`config.mk`:
```
export PLATFORM = asap7
export DESIGN_NAME = mem_stage
export DESIGN_NICKNAME = d
export VERILOG_FILES = /design/src/rtl/mem_pkg.sv /design/src/rtl/mem_lane_align.sv /design/src/rtl/mem_stage.sv
export SDC_FILE = /design/constraint.sdc
export NUM_CORES = 1
export LEC_CHECK = 0
export ABC_AREA = 1
export BUFFER_PORTS_ARGS = -buffer_cell BUFx2_ASAP7_75t_R
export CAP_MARGIN = 20
export CELL_PAD_IN_SITES_DETAIL_PLACEMENT = 1
export CELL_PAD_IN_SITES_GLOBAL_PLACEMENT = 1
export CORE_MARGIN = 1
export CORE_UTILIZATION = 42
export CORNER = TC
export CTS_CLUSTER_DIAMETER = 40
export CTS_CLUSTER_SIZE = 16
export DETAILED_ROUTE_END_ITERATION = 10
export PLACE_DENSITY_LB_ADDON = 0.15
export SLEW_MARGIN = 15
export SYNTH_ARGS = -nofsm -noshare
export SYNTH_HDL_FRONTEND = slang
export SYNTH_HIERARCHICAL = 1
export SYNTH_MINIMUM_KEEP_SIZE = 0
export SYNTH_SLANG_ARGS = --single-unit
```
`constraint.sdc`:
```
# times in ps, capacitances in fF
create_clock -name clk -period 684 [get_ports clk]
set_input_delay 68.4 -clock clk [delete_from_list [all_inputs] [get_ports clk]]
set_output_delay 68.4 -clock clk [all_outputs]
set_load 5 [all_outputs]
```
`src/rtl/mem_pkg.sv`:
```
// Shared encodings for the memory-access stage: access sizes, FSM states,
// byte-enable patterns and the MEM pipeline register layout.
package mem_pkg;

    localparam logic [1:0] DSIZE_WORD = 2'b00;
    localparam logic [1:0] DSIZE_HALF = 2'b01;
    localparam logic [1:0] DSIZE_BYTE = 2'b10;

    localparam logic [3:0] BE_WORD    = 4'b1111;
    localparam logic [3:0] BE_HALF_HI = 4'b1100;
    localparam logic [3:0] BE_HALF_LO = 4'b0011;
    localparam logic [3:0] BE_BYTE_0  = 4'b1000;

    typedef enum logic {
        ST_IDLE   = 1'b0,
        ST_ACCESS = 1'b1
    } mem_state_e;

    typedef struct packed {
        logic [31:0] inst;
        logic [31:0] aluout;
        logic [31:0] busb;
        logic [31:0] delayslot2;
        logic        memwr;
        logic        memtoreg;
        logic        regwrite;
        logic        jump;
        logic        jal;
        logic        loadext;
        logic [1:0]  dsize;
        logic [1:0]  fpoint;
        logic [4:0]  rw;
    } mem_reg_t;

    // Encoding 2'b11 behaves as a word access.
    function automatic logic addr_misaligned(input logic [1:0] dsize, input logic [1:0] a);
        case (dsize)
            DSIZE_HALF: addr_misaligned = a[0];
            DSIZE_BYTE: addr_misaligned = 1'b0;
            default:    addr_misaligned = (a != 2'b00);
        endcase
    endfunction

endpackage

```
`src/rtl/mem_lane_align.sv`:
```
// Big-endian byte-lane steering: store byte enables and replicated write data,
// plus load lane extraction with sign/zero extension.
module mem_lane_align
    import mem_pkg::*;
(
    input  logic [1:0]  dsize,
    input  logic        loadext,
    input  logic [1:0]  addr_lo,
    input  logic [31:0] store_data,
    input  logic [31:0] load_raw,
    output logic [3:0]  be,
    output logic [31:0] wdata,
    output logic [31:0] load_data
);

    logic [7:0]  byte_sel;
    logic [15:0] half_sel;

    // Lane 0 (address offset 0) is the most significant byte.
    always_comb begin
        case (addr_lo)
            2'b00:   byte_sel = load_raw[31:24];
            2'b01:   byte_sel = load_raw[23:16];
            2'b10:   byte_sel = load_raw[15:8];
            default: byte_sel = load_raw[7:0];
        endcase
        half_sel = addr_lo[1] ? load_raw[15:0] : load_raw[31:16];
    end

    always_comb begin
        be        = BE_WORD;
        wdata     = store_data;
        load_data = load_raw;
        case (dsize)
            DSIZE_HALF: begin
                be        = addr_lo[1] ? BE_HALF_LO : BE_HALF_HI;
                wdata     = {2{store_data[15:0]}};
                load_data = {{16{loadext & half_sel[15]}}, half_sel};
            end
            DSIZE_BYTE: begin
                be        = BE_BYTE_0 >> addr_lo;
                wdata     = {4{store_data[7:0]}};
                load_data = {{24{loadext & byte_sel[7]}}, byte_sel};
            end
            default: ;
        endcase
    end

endmodule

```
`src/rtl/mem_stage.sv`:
```
// MEM pipeline stage: MEM register, access FSM and data-memory port.
// Optional MEM_ALIGN_CHECK_EN suppresses misaligned half/word accesses and flags them.
//
// state     | meaning
// ----------+-----------------------------------------------------------
// ST_IDLE   | no access outstanding; MEM holds a non-memory op or bubble
// ST_ACCESS | dmem_req asserted for the op in MEM; pipeline frozen until ack
module mem_stage
    import mem_pkg::*;
(
    input  logic        clk,
    input  logic        rst_n,
    input  logic        stall,
    input  logic [31:0] dInst,
    input  logic [31:0] dALUout,
    input  logic [31:0] dBusB,
    input  logic [31:0] dDelayslot2,
    input  logic        dMemWr,
    input  logic        dMemToReg,
    input  logic        dRegWrite,
    input  logic        dJump,
    input  logic        dJal,
    input  logic        dLoadext,
    input  logic [1:0]  dDsize,
    input  logic [1:0]  dFPoint,
    input  logic [4:0]  dRw,
    output logic        dmem_req,
    output logic        dmem_we,
    output logic [31:0] dmem_addr,
    output logic [3:0]  dmem_be,
    output logic [31:0] dmem_wdata,
    input  logic [31:0] dmem_rdata,
    input  logic        dmem_ack,
    output logic        mem_busy,
    output logic [31:0] Instruction,
    output logic [31:0] ALUout,
    output logic [31:0] MemData,
    output logic [31:0] Delayslot2,
    output logic        RegWr,
    output logic        MemToReg,
    output logic        Jal,
    output logic        Jump,
    output logic [1:0]  FPoint,
    output logic [4:0]  Rw,
    output logic        misalign
);

    mem_reg_t   mem_in;
    mem_reg_t   mem_q;
    mem_reg_t   mem_d;
    mem_state_e state_q;
    mem_state_e state_d;

    logic        access;
    logic        busy;
    logic        d_memop;
    logic        d_misalign;
    logic        q_misalign;
    logic        start_access;
    logic [3:0]  lane_be;
    logic [31:0] lane_wdata;
    logic [31:0] lane_load;

    always_comb begin
        mem_in            = '0;
        mem_in.inst       = dInst;
        mem_in.aluout     = dALUout;
        mem_in.busb       = dBusB;
        mem_in.delayslot2 = dDelayslot2;
        mem_in.memwr      = dMemWr;
        mem_in.memtoreg   = dMemToReg;
        mem_in.regwrite   = dRegWrite;
        mem_in.jump       = dJump;
        mem_in.jal        = dJal;
        mem_in.loadext    = dLoadext;
        mem_in.dsize      = dDsize;
        mem_in.fpoint     = dFPoint;
        mem_in.rw         = dRw;
    end

`ifdef MEM_ALIGN_CHECK_EN
    assign d_misalign = addr_misaligned(dDsize, dALUout[1:0]);
    assign q_misalign = (mem_q.memwr | mem_q.memtoreg) &
                        addr_misaligned(mem_q.dsize, mem_q.aluout[1:0]);
`else
    assign d_misalign = 1'b0;
    assign q_misalign = 1'b0;
`endif

    assign d_memop      = dMemWr | dMemToReg;
    assign start_access = ~stall & d_memop & ~d_misalign;

    // Busy beats stall: the register only advances once the access completes.
    always_comb begin
        mem_d = mem_q;
        if (!busy) begin
            mem_d = stall ? '0 : mem_in;
        end
    end

    always_ff @(posedge clk) begin
        if (!rst_n) begin
            mem_q <= '0;
        end else begin
            mem_q <= mem_d;
        end
    end

    always_ff @(posedge clk) begin
        if (!rst_n) begin
            state_q <= ST_IDLE;
        end else begin
            state_q <= state_d;
        end
    end

    always_comb begin
        state_d = state_q;
        case (state_q)
            ST_IDLE: begin
                if (start_access) state_d = ST_ACCESS;
            end
            ST_ACCESS: begin
                if (dmem_ack) state_d = start_access ? ST_ACCESS : ST_IDLE;
            end
            default: state_d = ST_IDLE;
        endcase
    end

    always_comb begin
        access = (state_q == ST_ACCESS);
        busy   = access & ~dmem_ack;
    end

    mem_lane_align u_lane_align (
        .dsize      (mem_q.dsize),
        .loadext    (mem_q.loadext),
        .addr_lo    (mem_q.aluout[1:0]),
        .store_data (mem_q.busb),
        .load_raw   (dmem_rdata),
        .be         (lane_be),
        .wdata      (lane_wdata),
        .load_data  (lane_load)
    );

    assign dmem_req    = access;
    assign dmem_we     = mem_q.memwr;
    assign dmem_addr   = {mem_q.aluout[31:2], 2'b00};
    assign dmem_be     = access ? lane_be : 4'b0000;
    assign dmem_wdata  = access ? lane_wdata : 32'h0;
    assign mem_busy    = busy;

    assign Instruction = mem_q.inst;
    assign ALUout      = mem_q.aluout;
    assign MemData     = (access & dmem_ack) ? lane_load : 32'h0;
    assign Delayslot2  = mem_q.delayslot2;
    assign RegWr       = mem_q.regwrite & ~busy & ~q_misalign;
    assign MemToReg    = mem_q.memtoreg;
    assign Jal         = mem_q.jal;
    assign Jump        = mem_q.jump;
    assign FPoint      = mem_q.fpoint;
    assign Rw          = mem_q.rw;
    assign misalign    = q_misalign;

endmodule

```
# Word level (Yosys, flattened, before mapping)
# Index checks and enable logic that the tools add are counted.
[classes]
n_eq_ne = 4
n_shift = 1
n_mux = 13
n_bitwise = 11
reduce_logical = 1
[op_table]
columns = ["op", "count"]
rows = [
  ["$mux W143", 1],
  ["$pmux W32 S2", 2],
  ["$mux W32", 2],
  ["$pmux W8 S3", 1],
  ["$mux W16", 1],
  ["$mux W4", 2],
  ["$pmux W4 S2", 1],
  ["$and A1 B1 Y1", 6],
  ["$eq A2 B1 Y1 const B", 2],
  ["$eq A2 B2 Y1 const B", 2],
  ["$not A1 Y1", 4],
  ["$shr A4 B2 Y4 const A", 1],
  ["$logic_not A2 Y1", 1],
  ["$mux W1", 2],
  ["$pmux W1 S2", 1],
  ["$or A1 B1 Y1", 1],
]
[totals]
regBits = 144
inputBits = 179
out_inout_bits = 211
word_cells = 44

# Logic depth before layout (Yosys ltp)
# Gate-level depths: netlist of run 1.
[depth]
depth_word = 5
mapped_depth = 11
mapped_depth_nobuf = 9

# By module
# Netlist of run 1, hierarchy kept.
[by_module_without_submodules]
columns = ["module", "n_inst", "cells_each", "area_each_um2"]
rows = [
  ["mem_stage", 1, 1144, 126.511],
  ["mem_lane_align", 1, 200, 19.975],
]

# Worst setup path after synthesis of run 1
# OpenSTA, ideal clock, no wires.
[synth_timing]
path_type = "reg-to-output"
start = "register mem_q[8] in the netlist's numbering"
end = "output port MemData[21]"
arrival_time_ps = 287.7
path_slack_ps = 327.9
stages_incl_launch_ff = 11
path_buffers = 2
cell_sequence = "DFFHQNx1 INVx1 BUFx12f INVx6 NOR2x2 OAI21x1 NOR2x1 AOI21x1 BUFx6f OAI21x1 AND3x1"
[synth_via]
elab_chain_len = 3
[synth_lines]
columns = ["item", "line", "text"]
rows = [
  ["from (decl)", "mem_stage.sv:49", "mem_reg_t mem_q;"],
  ["from (signal assigned)", "mem_stage.sv:105", "mem_q <= mem_d;"],
  ["$eq A2 B2 Y1 or $eq A2 B1 Y1 (tied branches)", "mem_lane_align.sv:34", "case (dsize)"],
  ["$pmux W32 S2 *", "mem_lane_align.sv:34", ""],
  ["net lane_load[21]", "mem_stage.sv:62", "logic [31:0] lane_load;"],
  ["$mux W32 *", "mem_stage.sv:155", "assign MemData = (access & dmem_ack) ? lane_load : 32'h0;"],
  ["to (decl)", "mem_stage.sv:37", "output logic [31:0] MemData,"],
]
# The timed path passes the listed nets; every way through them passes the cells marked *.

# Final worst setup path of run 1
[layout_timing]
start = "register mem_q[8] in the netlist's numbering"
end = "output port MemData[7]"
# Same word-level chain as after synthesis.

==> metrics.txt, run 1 <==
status=complete, no violations; Seq/Total Area, Yosys=0.2867; final setup fails=0; post-synthesis simple-gate area fraction=0.3556; Die Span X=20.68 µm; clock sink count=144; CTS clk-pin slew, worst paths=16 ps; Power Total=0.0007327 W; Ports=390; Iter 0 DRT Violations=210; reg-to-reg endpoint=mem_q[54]$_SDFFE_PN0N_; Pre-Repair DR Iteration Count=4; total track usage=0.09986; fraction of layout cells with a size suffix above 1=0.4049; Yosys top cell area share=0.2867; switching share of power=0.3225; Worst Setup SP=mem_q[8]$_SDFFE_PN0N_; r2r startpoint=dmem_req$_SDFF_PN0_; Worst setup SP type=flip-flop; Final ANT Viol Nets=0; crit path to=MemData[7]; leakage power=149.5 nW; syn avg cell area=0.1090 µm²; Net Sw Power=0.0002363 W; Internal=0.0004962 W; period utilisation layout=0.8305; synthesized flop and latch total=144; Root Buffer=BUFx4; crit path time final=568.0 ps; largest net degree at the start of global routing=147; critical path endpoint category=output pin; Placed Cells=1,645; Via density=6.290; Die H=20.68 µm; GPL Wtd Cong=0.5515; drt drc=0; YS warnings=33; RSZ-0062 raised after global routing=no; Clock Power Share=0.341; cts-stage hold buffer count=0; TritonCTS clock tree=done; XOR/XNOR Fraction of Synth Area=0; CTS Buf Count=17; Async SR Flop Fraction=0; Crit path required time=616 ps; clock insertion delay at the later pin of the skew report=85 ps; largest family of logic cells by synthesized area=simple AND/OR/NAND/NOR gates; Yosys cell types=27; Reg power frac=0.381; compound-cell area share of the yosys netlist=0.1766; PortBufs=386; Slew HR=0.1339; worst min-delay path class=in2reg; via count=10,580; WL M2=1423 µm; H-tree levels=4; GRT overflow=0; cells after synthesis=1,344; Worst Path Arrival=500 ps; # Post-CTS Setup Buffers=0; Initial Util=0.4283; synthesized area=146.5 µm²; Gates resized, CTS repair=0; Final Max Tran Viols=0; nets@finish=1,713; maximum resistive drop on vdd=0.001684 V; Clock Tree Buf Depth=2; final cell count without fillers=1,682; die area=427.5 µm²; combinational power share=0.277; r2r setup slk=315 ps; wire length of the first global-routing pass=5440 µm; cell taking the most area after synthesis=DFFHQNx1; Fin. Hold Viols=0; reg2reg path depth=6; vias in the first global route=10,420; FMAX=1760 MHz; Area Overhead vs Synth=14.82%; Setup TNS=0 ps; Tightest Pin Transition=277.2 ps; total core area=342.0 µm²; Worst Skew=5.063 ps; predominant post-synthesis flop cell=DFFHQNx1; M4 routed WL=399 µm; # rows=68; Inserted Diodes=0; CP Max Fanout=11; post-DR wirelength/cell=2.122 µm; power density over the cells=4356 mW/mm²; area share of fa/ha/maj cells after synthesis=0; WS Path Type=reg2out; dominant cells by area after synthesis=DFFHQNx1 (29%), NAND2x1 (19%), AOI21x1 (12%); post-DP HPWL=2628 µm; max cap viols=0; Detailed Route WL=3570 µm; Detail Route M3 WL=1487 µm
cell usage in the layout (no fill, tap or decap), types with 7 or more instances in the layout:
master,instances
AND3x1,66
AOI21x1,152
DFFHQNx1,144
BUFx2,389
NAND2x1,311
NOR2x1,11
BUFx10,20
BUFx24,7
AND2x2,182
OAI21x1,41
AO21x1,35
INVx1,147
NAND3x1,7
synthesized netlist by cell type (2+ instances only):
| master | n |
|---|---|
| BUFx6f | 7 |
| AOI21x1 | 152 |
| DFFHQNx1 | 144 |
| OAI21x1 | 41 |
| BUFx12f | 10 |
| INVx2 | 4 |
| INVx1 | 148 |
| NOR2x1 | 11 |
| BUFx2 | 193 |
| AND2x2 | 182 |
| NAND2x2 | 2 |
| NOR2x2 | 3 |
| NAND3x1 | 7 |
| AND3x1 | 66 |
| BUFx3 | 18 |
| AO21x1 | 35 |
| NAND2x1 | 311 |
stage by stage:
stage | area [µm²] | hold WS (ps) | setup slack [ps] | utilization
floorplan | 146.6 | 66.91 | 327.9 | -
global placement | 160.2 | 69.25 | 211.4 | 0.4682
detailed placement | 160.3 | 69.11 | 207.6 | 0.4687
CTS | 165.6 | 4.092 | 114.7 | 0.4841
global route | 168.2 | 1.928 | 92.31 | 0.4917
finish | 168.2 | 7.734 | 116.0 | 0.4917
critical path, cell delays in order (launching register included):
cell and delay, ps:
DFFHQNx1 57, INVx1 53, INVx6 18, NAND2x2 36
NOR2x1 72, NOR2x1 79, AOI22x1 22, NAND2x1 17
AND3x1 26, BUFx2 29
how the worst min path moves through the flow:
stage | from | endpoint | cells past startpoint
3_5_place_dp | MemToReg$_SDFFE_PN0N_ | MemToReg$_SDFFE_PN0N_ | 2
3_3_place_gp | MemToReg$_SDFFE_PN0N_ | MemToReg$_SDFFE_PN0N_ | 2
2_1_floorplan | MemToReg$_SDFFE_PN0N_ | MemToReg$_SDFFE_PN0N_ | 2
5_1_grt | rst_n | MemToReg$_SDFFE_PN0N_ | 3
6_report | rst_n | MemToReg$_SDFFE_PN0N_ | 3
4_1_cts | rst_n | MemToReg$_SDFFE_PN0N_ | 3
power by group through the flow:
stage	logic (W)	clock network, W	registers [W]
2_1_floorplan	0.000169	0	0.000286
3_3_place_gp	0.000201	0	0.000287
3_5_place_dp	0.000203	0	0.000287
4_1_cts	0.000203	0.000254	0.000280
5_1_grt	0.000213	0.000262	0.000280
6_report	0.000203	0.000250	0.000279
kinds of logic after synthesis:
kind of cell,after synthesis
simple gates,584
buf+inv,385
compound gates,230
flops,144
other cells,1
area by class of cell:
type | instances | area [µm²]
Multi-Input combinational cell | 814 | 77.96
Tie cell | 3 | 0.1312
Timing Repair Buffer | 398 | 31.64
Tap cell | 136 | 3.966
Fill cell | 2558 | 173.9
Inverter | 156 | 7.246
Sequential cell | 144 | 41.99
Clock inverter | 6 | 0.5103
Clock buffer | 25 | 4.753
registers in the layout, summed over array words and instances (netlist names):
register and count:
ALUout 32, Delayslot2 32, FPoint 2, Instruction 32, Jal 1, Jump 1, MemToReg 1, Rw 5
dmem_req 1, dmem_we 1, mem_q 36
per-layer routing:
metal  global-route usage  part of all wire  up-vias
M1                      -                 -     4339
M2                 0.2209              0.40     5435
M3                 0.1713              0.42      586
M4                0.05601              0.11      218
M5                0.04789             0.072        2
M6                      0                 0        0
M7                      0                 0        -
Power figures use the tool's default switching activity.
==> inputs of run 2 (changes only) <==
--- a/config.mk
+++ b/config.mk
@@ -11,7 +11,7 @@
 export CELL_PAD_IN_SITES_DETAIL_PLACEMENT = 1
 export CELL_PAD_IN_SITES_GLOBAL_PLACEMENT = 1
 export CORE_MARGIN = 1
-export CORE_UTILIZATION = 42
+export CORE_UTILIZATION = 39
 export CORNER = TC
 export CTS_CLUSTER_DIAMETER = 40
 export CTS_CLUSTER_SIZE = 16
==> constraint.sdc (replaced) <==
# times in ps, capacitances in fF
create_clock -name clk -period 556 [get_ports clk]
set_input_delay 55.6 -clock clk [delete_from_list [all_inputs] [get_ports clk]]
set_output_delay 55.6 -clock clk [all_outputs]
set_load 5 [all_outputs]
==> run 2 against run 1 <==
Core utilization down 3.6 points. Cell count up 0.83%. Via count down 0.22%. Routed wire length up 2.0%. Largest cell class unchanged. Non-clock buffer count up 8. Global-route usage down 0.45 points. Sequential cell count unchanged. Combinational power up 24%. Clock power up 20%.
==> metrics.txt, run 2 (synthesis gave the netlist of run 1 again) <==
status=complete, no violations (unchanged); Worst Path Arrival=464 ps (was 500 ps); # rows=71 (was 68); GRT overflow=0 (unchanged); Initial Util=0.3953 (was 0.4283); FMAX=1923 MHz; most common cell after layout, fill and taps aside=BUFx2 (unchanged); Die H=21.38 µm (was 20.68 µm); largest net degree at the start of global routing=147 (unchanged); Max stage delay on crit path=60 ps (was 79 ps); most frequent cells in the layout=BUFx2 (388), NAND2x1 (311), AND2x2 (182) (was BUFx2 (389), NAND2x1 (311), AND2x2 (182)); drt drc=0 (unchanged); Via density=6.225 (was 6.290); Tightest Pin Transition=192.8 ps (was 277.2 ps); placed inst area=161.1 µm² (was 160.3 µm²); max FFs per register=36 (unchanged); H-tree levels=4 (unchanged); PortBufs=386 (unchanged); period utilisation layout=0.9354; post-DR wirelength/cell=2.148 µm (was 2.122 µm); critical path endpoint category=output pin (unchanged); Clock Tree Buf Depth=2 (unchanged); RSZ-0062 raised after global routing=no (unchanged); Detailed Route WL=3643 µm (was 3570 µm); Top delay family on crit path=buffers and inverters (was simple AND/OR/NAND/NOR gates); Die Span X=21.38 µm (was 20.68 µm); Slew HR=0.3974 (was 0.1339); critical-path cell list=INVx1 > BUFx3 > INVx1 > NOR2x1 > OAI21x1 > AOI21x1 > BUFx6f > OAI21x1 > AND3x1 > BUFx2 (was INVx1 > INVx6 > NAND2x2 > NOR2x1 > NOR2x1 > AOI22x1 > NAND2x1 > AND3x1 > BUFx2); Buf/Inv on CP=5 (was 3); GPL Wtd Cong=0.5571 (was 0.5515); worst min-delay path class=in2reg (unchanged); Final Max Tran Viols=0 (unchanged); vias in the first global route=10,520 (was 10,420); final cell count without fillers=1,696 (was 1,682); Biggest register=mem_q (unchanged); final setup fails=0 (unchanged); nets@finish=1,721 (was 1,713); Ports=390 (unchanged); Final ANT Viol Nets=0 (unchanged); WS Path Type=reg2out (unchanged); Gates resized, CTS repair=0 (unchanged); clock insertion delay at the later pin of the skew report=84 ps (was 85 ps); fraction of layout cells with a size suffix above 1=0.4080 (was 0.4049); crit path time final=520.1 ps; maximum resistive drop on vdd=0.002184 V (was 0.001684 V); total track usage=0.09539 (was 0.09986); design area=168.9 µm² (was 168.2 µm²); CP Max Fanout=16 (was 11); Inserted Diodes=0 (unchanged); leakage power=150.5 nW (was 149.5 nW); clock sink count=144 (unchanged); Fin. Hold Viols=0 (unchanged); CTS clk-pin slew, worst paths=18 ps (was 16 ps); Worst path slowest cell=INVx1 (was NOR2x1); Iter 0 DRT Violations=191 (was 210); Area Overhead vs Synth=15.28% (was 14.82%); cts-stage hold buffer count=1 (was 0); Placed Cells=1,657 (was 1,645); post-DP HPWL=2748 µm (was 2628 µm); max cap viols=0 (unchanged); power density over the cells=5301 mW/mm² (was 4356 mW/mm²); wire length of the first global-routing pass=5552 µm (was 5440 µm); Setup TNS=0 ps (unchanged); Root Buffer=BUFx4 (unchanged); Worst Skew=4.579 ps (was 5.063 ps); Worst setup SP type=flip-flop (unchanged); TritonCTS clock tree=done (unchanged); Crit path required time=500 ps (was 616 ps); via count=10,560 (was 10,580); Power Total=0.0008951 W (was 0.0007327 W); die area=457.1 µm² (was 427.5 µm²); # Post-CTS Setup Buffers=0 (unchanged); CTS Buf Count=17 (unchanged); total core area=370.6 µm² (was 342.0 µm²); Pre-Repair DR Iteration Count=4 (unchanged)
[run 2: cell types whose count changed in the layout (fill, tap and decap cells not counted), sizes merged]
cell	delta
BUF	+8
[run 2: worst min-delay path, delay by kind of cell]
family / cells / cell delay [ps]
simple gates: 3 / 38
buf+inv: 1 / 15
[run 2: path summary, 6_finish.rpt]
check	start	endpoint	slack (ps)	cells after the start
min reg2reg	MemToReg$_SDFFE_PN0N_	MemToReg$_SDFFE_PN0N_	70	2
max	ALUout[1]$_SDFFE_PN0N_	MemData[29]	36	10
min	dInst[7]	Instruction[7]$_SDFFE_PN0N_	9	4
max reg2reg	dmem_req$_SDFF_PN0_	Delayslot2[28]$_SDFFE_PN0N_	172	6
[run 2: area by class of cell]
cell class	instances	area, µm²
fillers	2688	201.7
flip-flops and latches	144	41.99
repair buffers	406	32.21
tie cells	3	0.1312
well taps	142	4.141
clock buffers	25	4.695
inverters	156	7.246
clock inverters	6	0.4957
multi-input cells	814	77.96
[run 2: stage by stage]
stage | worst slack (ps) | hold WS, ps | utilization
2_1_floorplan | 212.7 | 56.47 | -
3_3_place_gp | 126.3 | 69.35 | 0.4346
3_5_place_dp | 117.8 | 69.32 | 0.4346
4_1_cts | 23.86 | 4.436 | 0.4488
5_1_grt | 13.70 | 2.310 | 0.4557
6_report | 35.94 | 8.833 | 0.4557
[run 2: power breakdown]
part | total [W] | internal, W | switching [W]
sequential | 0.000344 | 0.000330 | 0.0000142
clock | 0.000300 | 0.000176 | 0.000124
combinational | 0.000251 | 0.000102 | 0.000149
[run 2: per-layer routing]
| metal | wire (µm) | vias up | global-route usage |
|---|---|---|---|
| M7 | 0 | - | 0 |
| M6 | 0 | 0 | 0 |
| M5 | 309 | 0 | 0.05079 |
| M4 | 426 | 269 | 0.05671 |
| M3 | 1513 | 611 | 0.1637 |
| M2 | 1394 | 5322 | 0.2029 |
| M1 | - | 4355 | - |
==> inputs of run 3 (changes only) <==
--- a/config.mk
+++ b/config.mk
@@ -6,7 +6,7 @@
 export NUM_CORES = 1
 export LEC_CHECK = 0
 export ABC_AREA = 1
-export BUFFER_PORTS_ARGS = -buffer_cell BUFx2_ASAP7_75t_R
+export BUFFER_PORTS_ARGS = -buffer_cell BUFx4_ASAP7_75t_R
 export CAP_MARGIN = 20
 export CELL_PAD_IN_SITES_DETAIL_PLACEMENT = 1
 export CELL_PAD_IN_SITES_GLOBAL_PLACEMENT = 1
==> run 3 against run 2 <==
Sequential share of layout area down 1.6 points. Global-route usage up 0.25 points. Worst setup slack worse by 1.8 ps. Non-clock buffer count down 4. Routed wire length up 1.1%. Critical path depth unchanged. Critical endpoint unchanged. Count of clock-buffer cells in the layout unchanged. Register-to-register slack better by 15 ps. Largest power group is now clock.
==> metrics.txt, run 3 (synthesis gave the netlist of run 1 again) <==
status=complete, no violations (unchanged); Area Overhead vs Synth=23.15% (was 15.28%); hold-critical path depth=3 (was 4); final setup fails=0 (unchanged); CP Max Fanout=16 (unchanged); Via density=6.238 (was 6.225); HP Start=stall (was dInst[7]); worst min-delay path class=in2reg (unchanged); vias in the first global route=10,660 (was 10,520); Biggest register=mem_q (unchanged); total core area=370.6 µm² (unchanged); total track usage=0.09786 (was 0.09539); PortBufs=386 (unchanged); fill count=2,627 (was 2,688); Worst Skew=4.667 ps (was 4.579 ps); H-tree levels=4 (unchanged); placed inst area=172.2 µm² (was 161.1 µm²); RSZ-0062 raised after global routing=no (unchanged); design area=180.4 µm² (was 168.9 µm²); leakage power=175.9 nW (was 150.5 nW); max cap viols=0 (unchanged); Internal=0.0006853 W (was 0.0006073 W); Pre-Repair DR Iteration Count=4 (unchanged); Die Span X=21.38 µm (unchanged); Crit path required time=500 ps (about the same); CTS Buf Count=17 (unchanged); grt M2 use=0.2066 (was 0.2029); final core utilization=0.4868 (was 0.4557); Inserted Diodes=0 (unchanged); GR Layer Usage M3=0.1721 (was 0.1637); Clock Power Share=0.369 (was 0.335); Final Max Tran Viols=0 (unchanged); via count=10,550 (was 10,560); TritonCTS clock tree=done (unchanged); Iter 0 DRT Violations=186 (was 191); # rows=71 (unchanged); Ports=390 (unchanged); post-DR wirelength/cell=2.177 µm (was 2.148 µm); Hold EP=dmem_req$_SDFF_PN0_ (was Instruction[7]$_SDFFE_PN0N_); drt drc=0 (unchanged); Tightest Pin Transition=271.7 ps (was 192.8 ps); Setup TNS=0 ps (unchanged); Root Buffer=BUFx4 (unchanged); period utilisation layout=0.9386 (was 0.9354); wire length of the first global-routing pass=5673 µm (was 5552 µm); die area=457.1 µm² (unchanged); Final ANT Viol Nets=0 (unchanged); GPL Wtd Cong=0.5566 (was 0.5571); area taken by multi-input logic gates=77.96 µm² (unchanged); WS Path Type=reg2out (unchanged); nets@finish=1,717 (was 1,721); Worst setup SP type=flip-flop (unchanged); combinational power share=0.281 (about the same); r2r startpoint=dmem_req$_SDFF_PN0_ (unchanged); power density over the cells=5442 mW/mm² (was 5301 mW/mm²); most common cell after layout, fill and taps aside=BUFx4 (was BUFx2); crit path time final=521.8 ps (was 520.1 ps); maximum resistive drop on vdd=0.001674 V (was 0.002184 V); largest net degree at the start of global routing=147 (unchanged); FMAX=1916 MHz (was 1923 MHz); M4 routed WL=412 µm (was 426 µm); Detail Route M3 WL=1551 µm (was 1513 µm); most frequent cells in the layout=BUFx4 (387), NAND2x1 (311), AND2x2 (182) (was BUFx2 (388), NAND2x1 (311), AND2x2 (182)); switching share of power=0.3017 (was 0.3213); register area=41.99 µm² (unchanged); clock sink count=144 (unchanged); fraction of layout cells with a size suffix above 1=0.4065 (was 0.4080); Die H=21.38 µm (unchanged); critical path endpoint category=output pin (unchanged); Net Sw Power=0.0002962 W (was 0.0002876 W); Most Crowded Layer GR=M2 (unchanged); Reg power frac=0.350 (was 0.384); Slew HR=0.1511 (was 0.3974); GRT overflow=0 (unchanged); WL M2=1419 µm (was 1394 µm); Worst Path Arrival=466 ps (was 464 ps); clock insertion delay at the later pin of the skew report=85 ps (was 84 ps); CTS clk-pin slew, worst paths=16 ps (was 18 ps); max FFs per register=36 (unchanged); Detailed Route WL=3684 µm (was 3643 µm); reg-to-reg endpoint=Instruction[5]$_SDFFE_PN0N_ (was Delayslot2[28]$_SDFFE_PN0N_); Initial Util=0.3953 (unchanged); Clock Tree Buf Depth=2 (unchanged); r2r setup slk=187 ps (was 172 ps); post-DP HPWL=2777 µm (was 2748 µm); reg2reg path depth=6 (unchanged); # Post-CTS Setup Buffers=0 (unchanged); GR Util M4=0.05731 (was 0.05671); Fin. Hold Viols=0 (unchanged)
run 3: cell types whose count changed in the layout (fill, tap and decap cells not counted), sizes merged:
cell     previous run  this run
INV               162       161
BUF               431       427
CKINVDC             0         1
run 3: worst max-delay path, stage by stage (launching register included):
cell	delay, ps
DFFHQNx1	57
INVx1	11
BUFx3	30
INVx1	59
NOR2x1	44
OAI21x1	27
AOI21x1	36
BUFx6f	35
OAI21x1	16
AND3x1	26
BUFx4	31
run 3: layout make-up:
| class | count | share of cell area |
|---|---|---|
| sequential | 144 | 0.2328 |
| clock buffer | 25 | 0.03249 |
| timing repair buffer | 402 | 0.2345 |
| multi-input combinational | 814 | 0.4322 |
| tap | 142 | 0.02295 |
| inverter | 156 | 0.04017 |
| clock inverter | 6 | 0.004284 |
| tie | 3 | 0.0007274 |
run 3: power groups by stage:
stage | Combinational [W] | Sequential (W) | Clock, W
4_1_cts | 0.000277 | 0.000344 | 0.000368
6_report | 0.000276 | 0.000344 | 0.000362
5_1_grt | 0.000289 | 0.000344 | 0.000377
3_3_place_gp | 0.000275 | 0.000353 | 0
3_5_place_dp | 0.000276 | 0.000353 | 0
2_1_floorplan | 0.000208 | 0.000352 | 0
run 3: how the worst max path moves through the flow:
stage	end	cells past startpoint	from
after floorplan	MemData[21]	10	mem_q[8]$_SDFFE_PN0N_
after global placement	MemData[24]	10	ALUout[1]$_SDFFE_PN0N_
after detailed placement	MemData[25]	10	ALUout[1]$_SDFFE_PN0N_
after CTS	MemData[25]	10	ALUout[1]$_SDFFE_PN0N_
after global routing	MemData[26]	10	ALUout[1]$_SDFFE_PN0N_
final	MemData[29]	10	ALUout[1]$_SDFFE_PN0N_
run 3: what timing repair did:
action,in CTS,in global routing
gates resized for setup,0,0
hold buffers,1,0
endpoints found under the hold margin,1,0
run 3: per-stage QoR:
step	power (W)	setup slack, ps	instances	hold slack (ps)
finish	0.0009816	34.15	1692	8.201
detailed placement	0.0006294	115.9	1656	70.02
floorplan	0.0005600	212.7	1346	56.47
CTS	0.0009885	21.89	1688	3.988
global route	0.001010	11.74	1692	1.365
global placement	0.0006278	122.5	1656	69.27
run 3: routing by layer:
metal,part of all wire,up-vias
M1,-,4347
M7,0,-
M6,0,0
M4,0.11,267
M5,0.082,0
M2,0.39,5366
M3,0.42,574
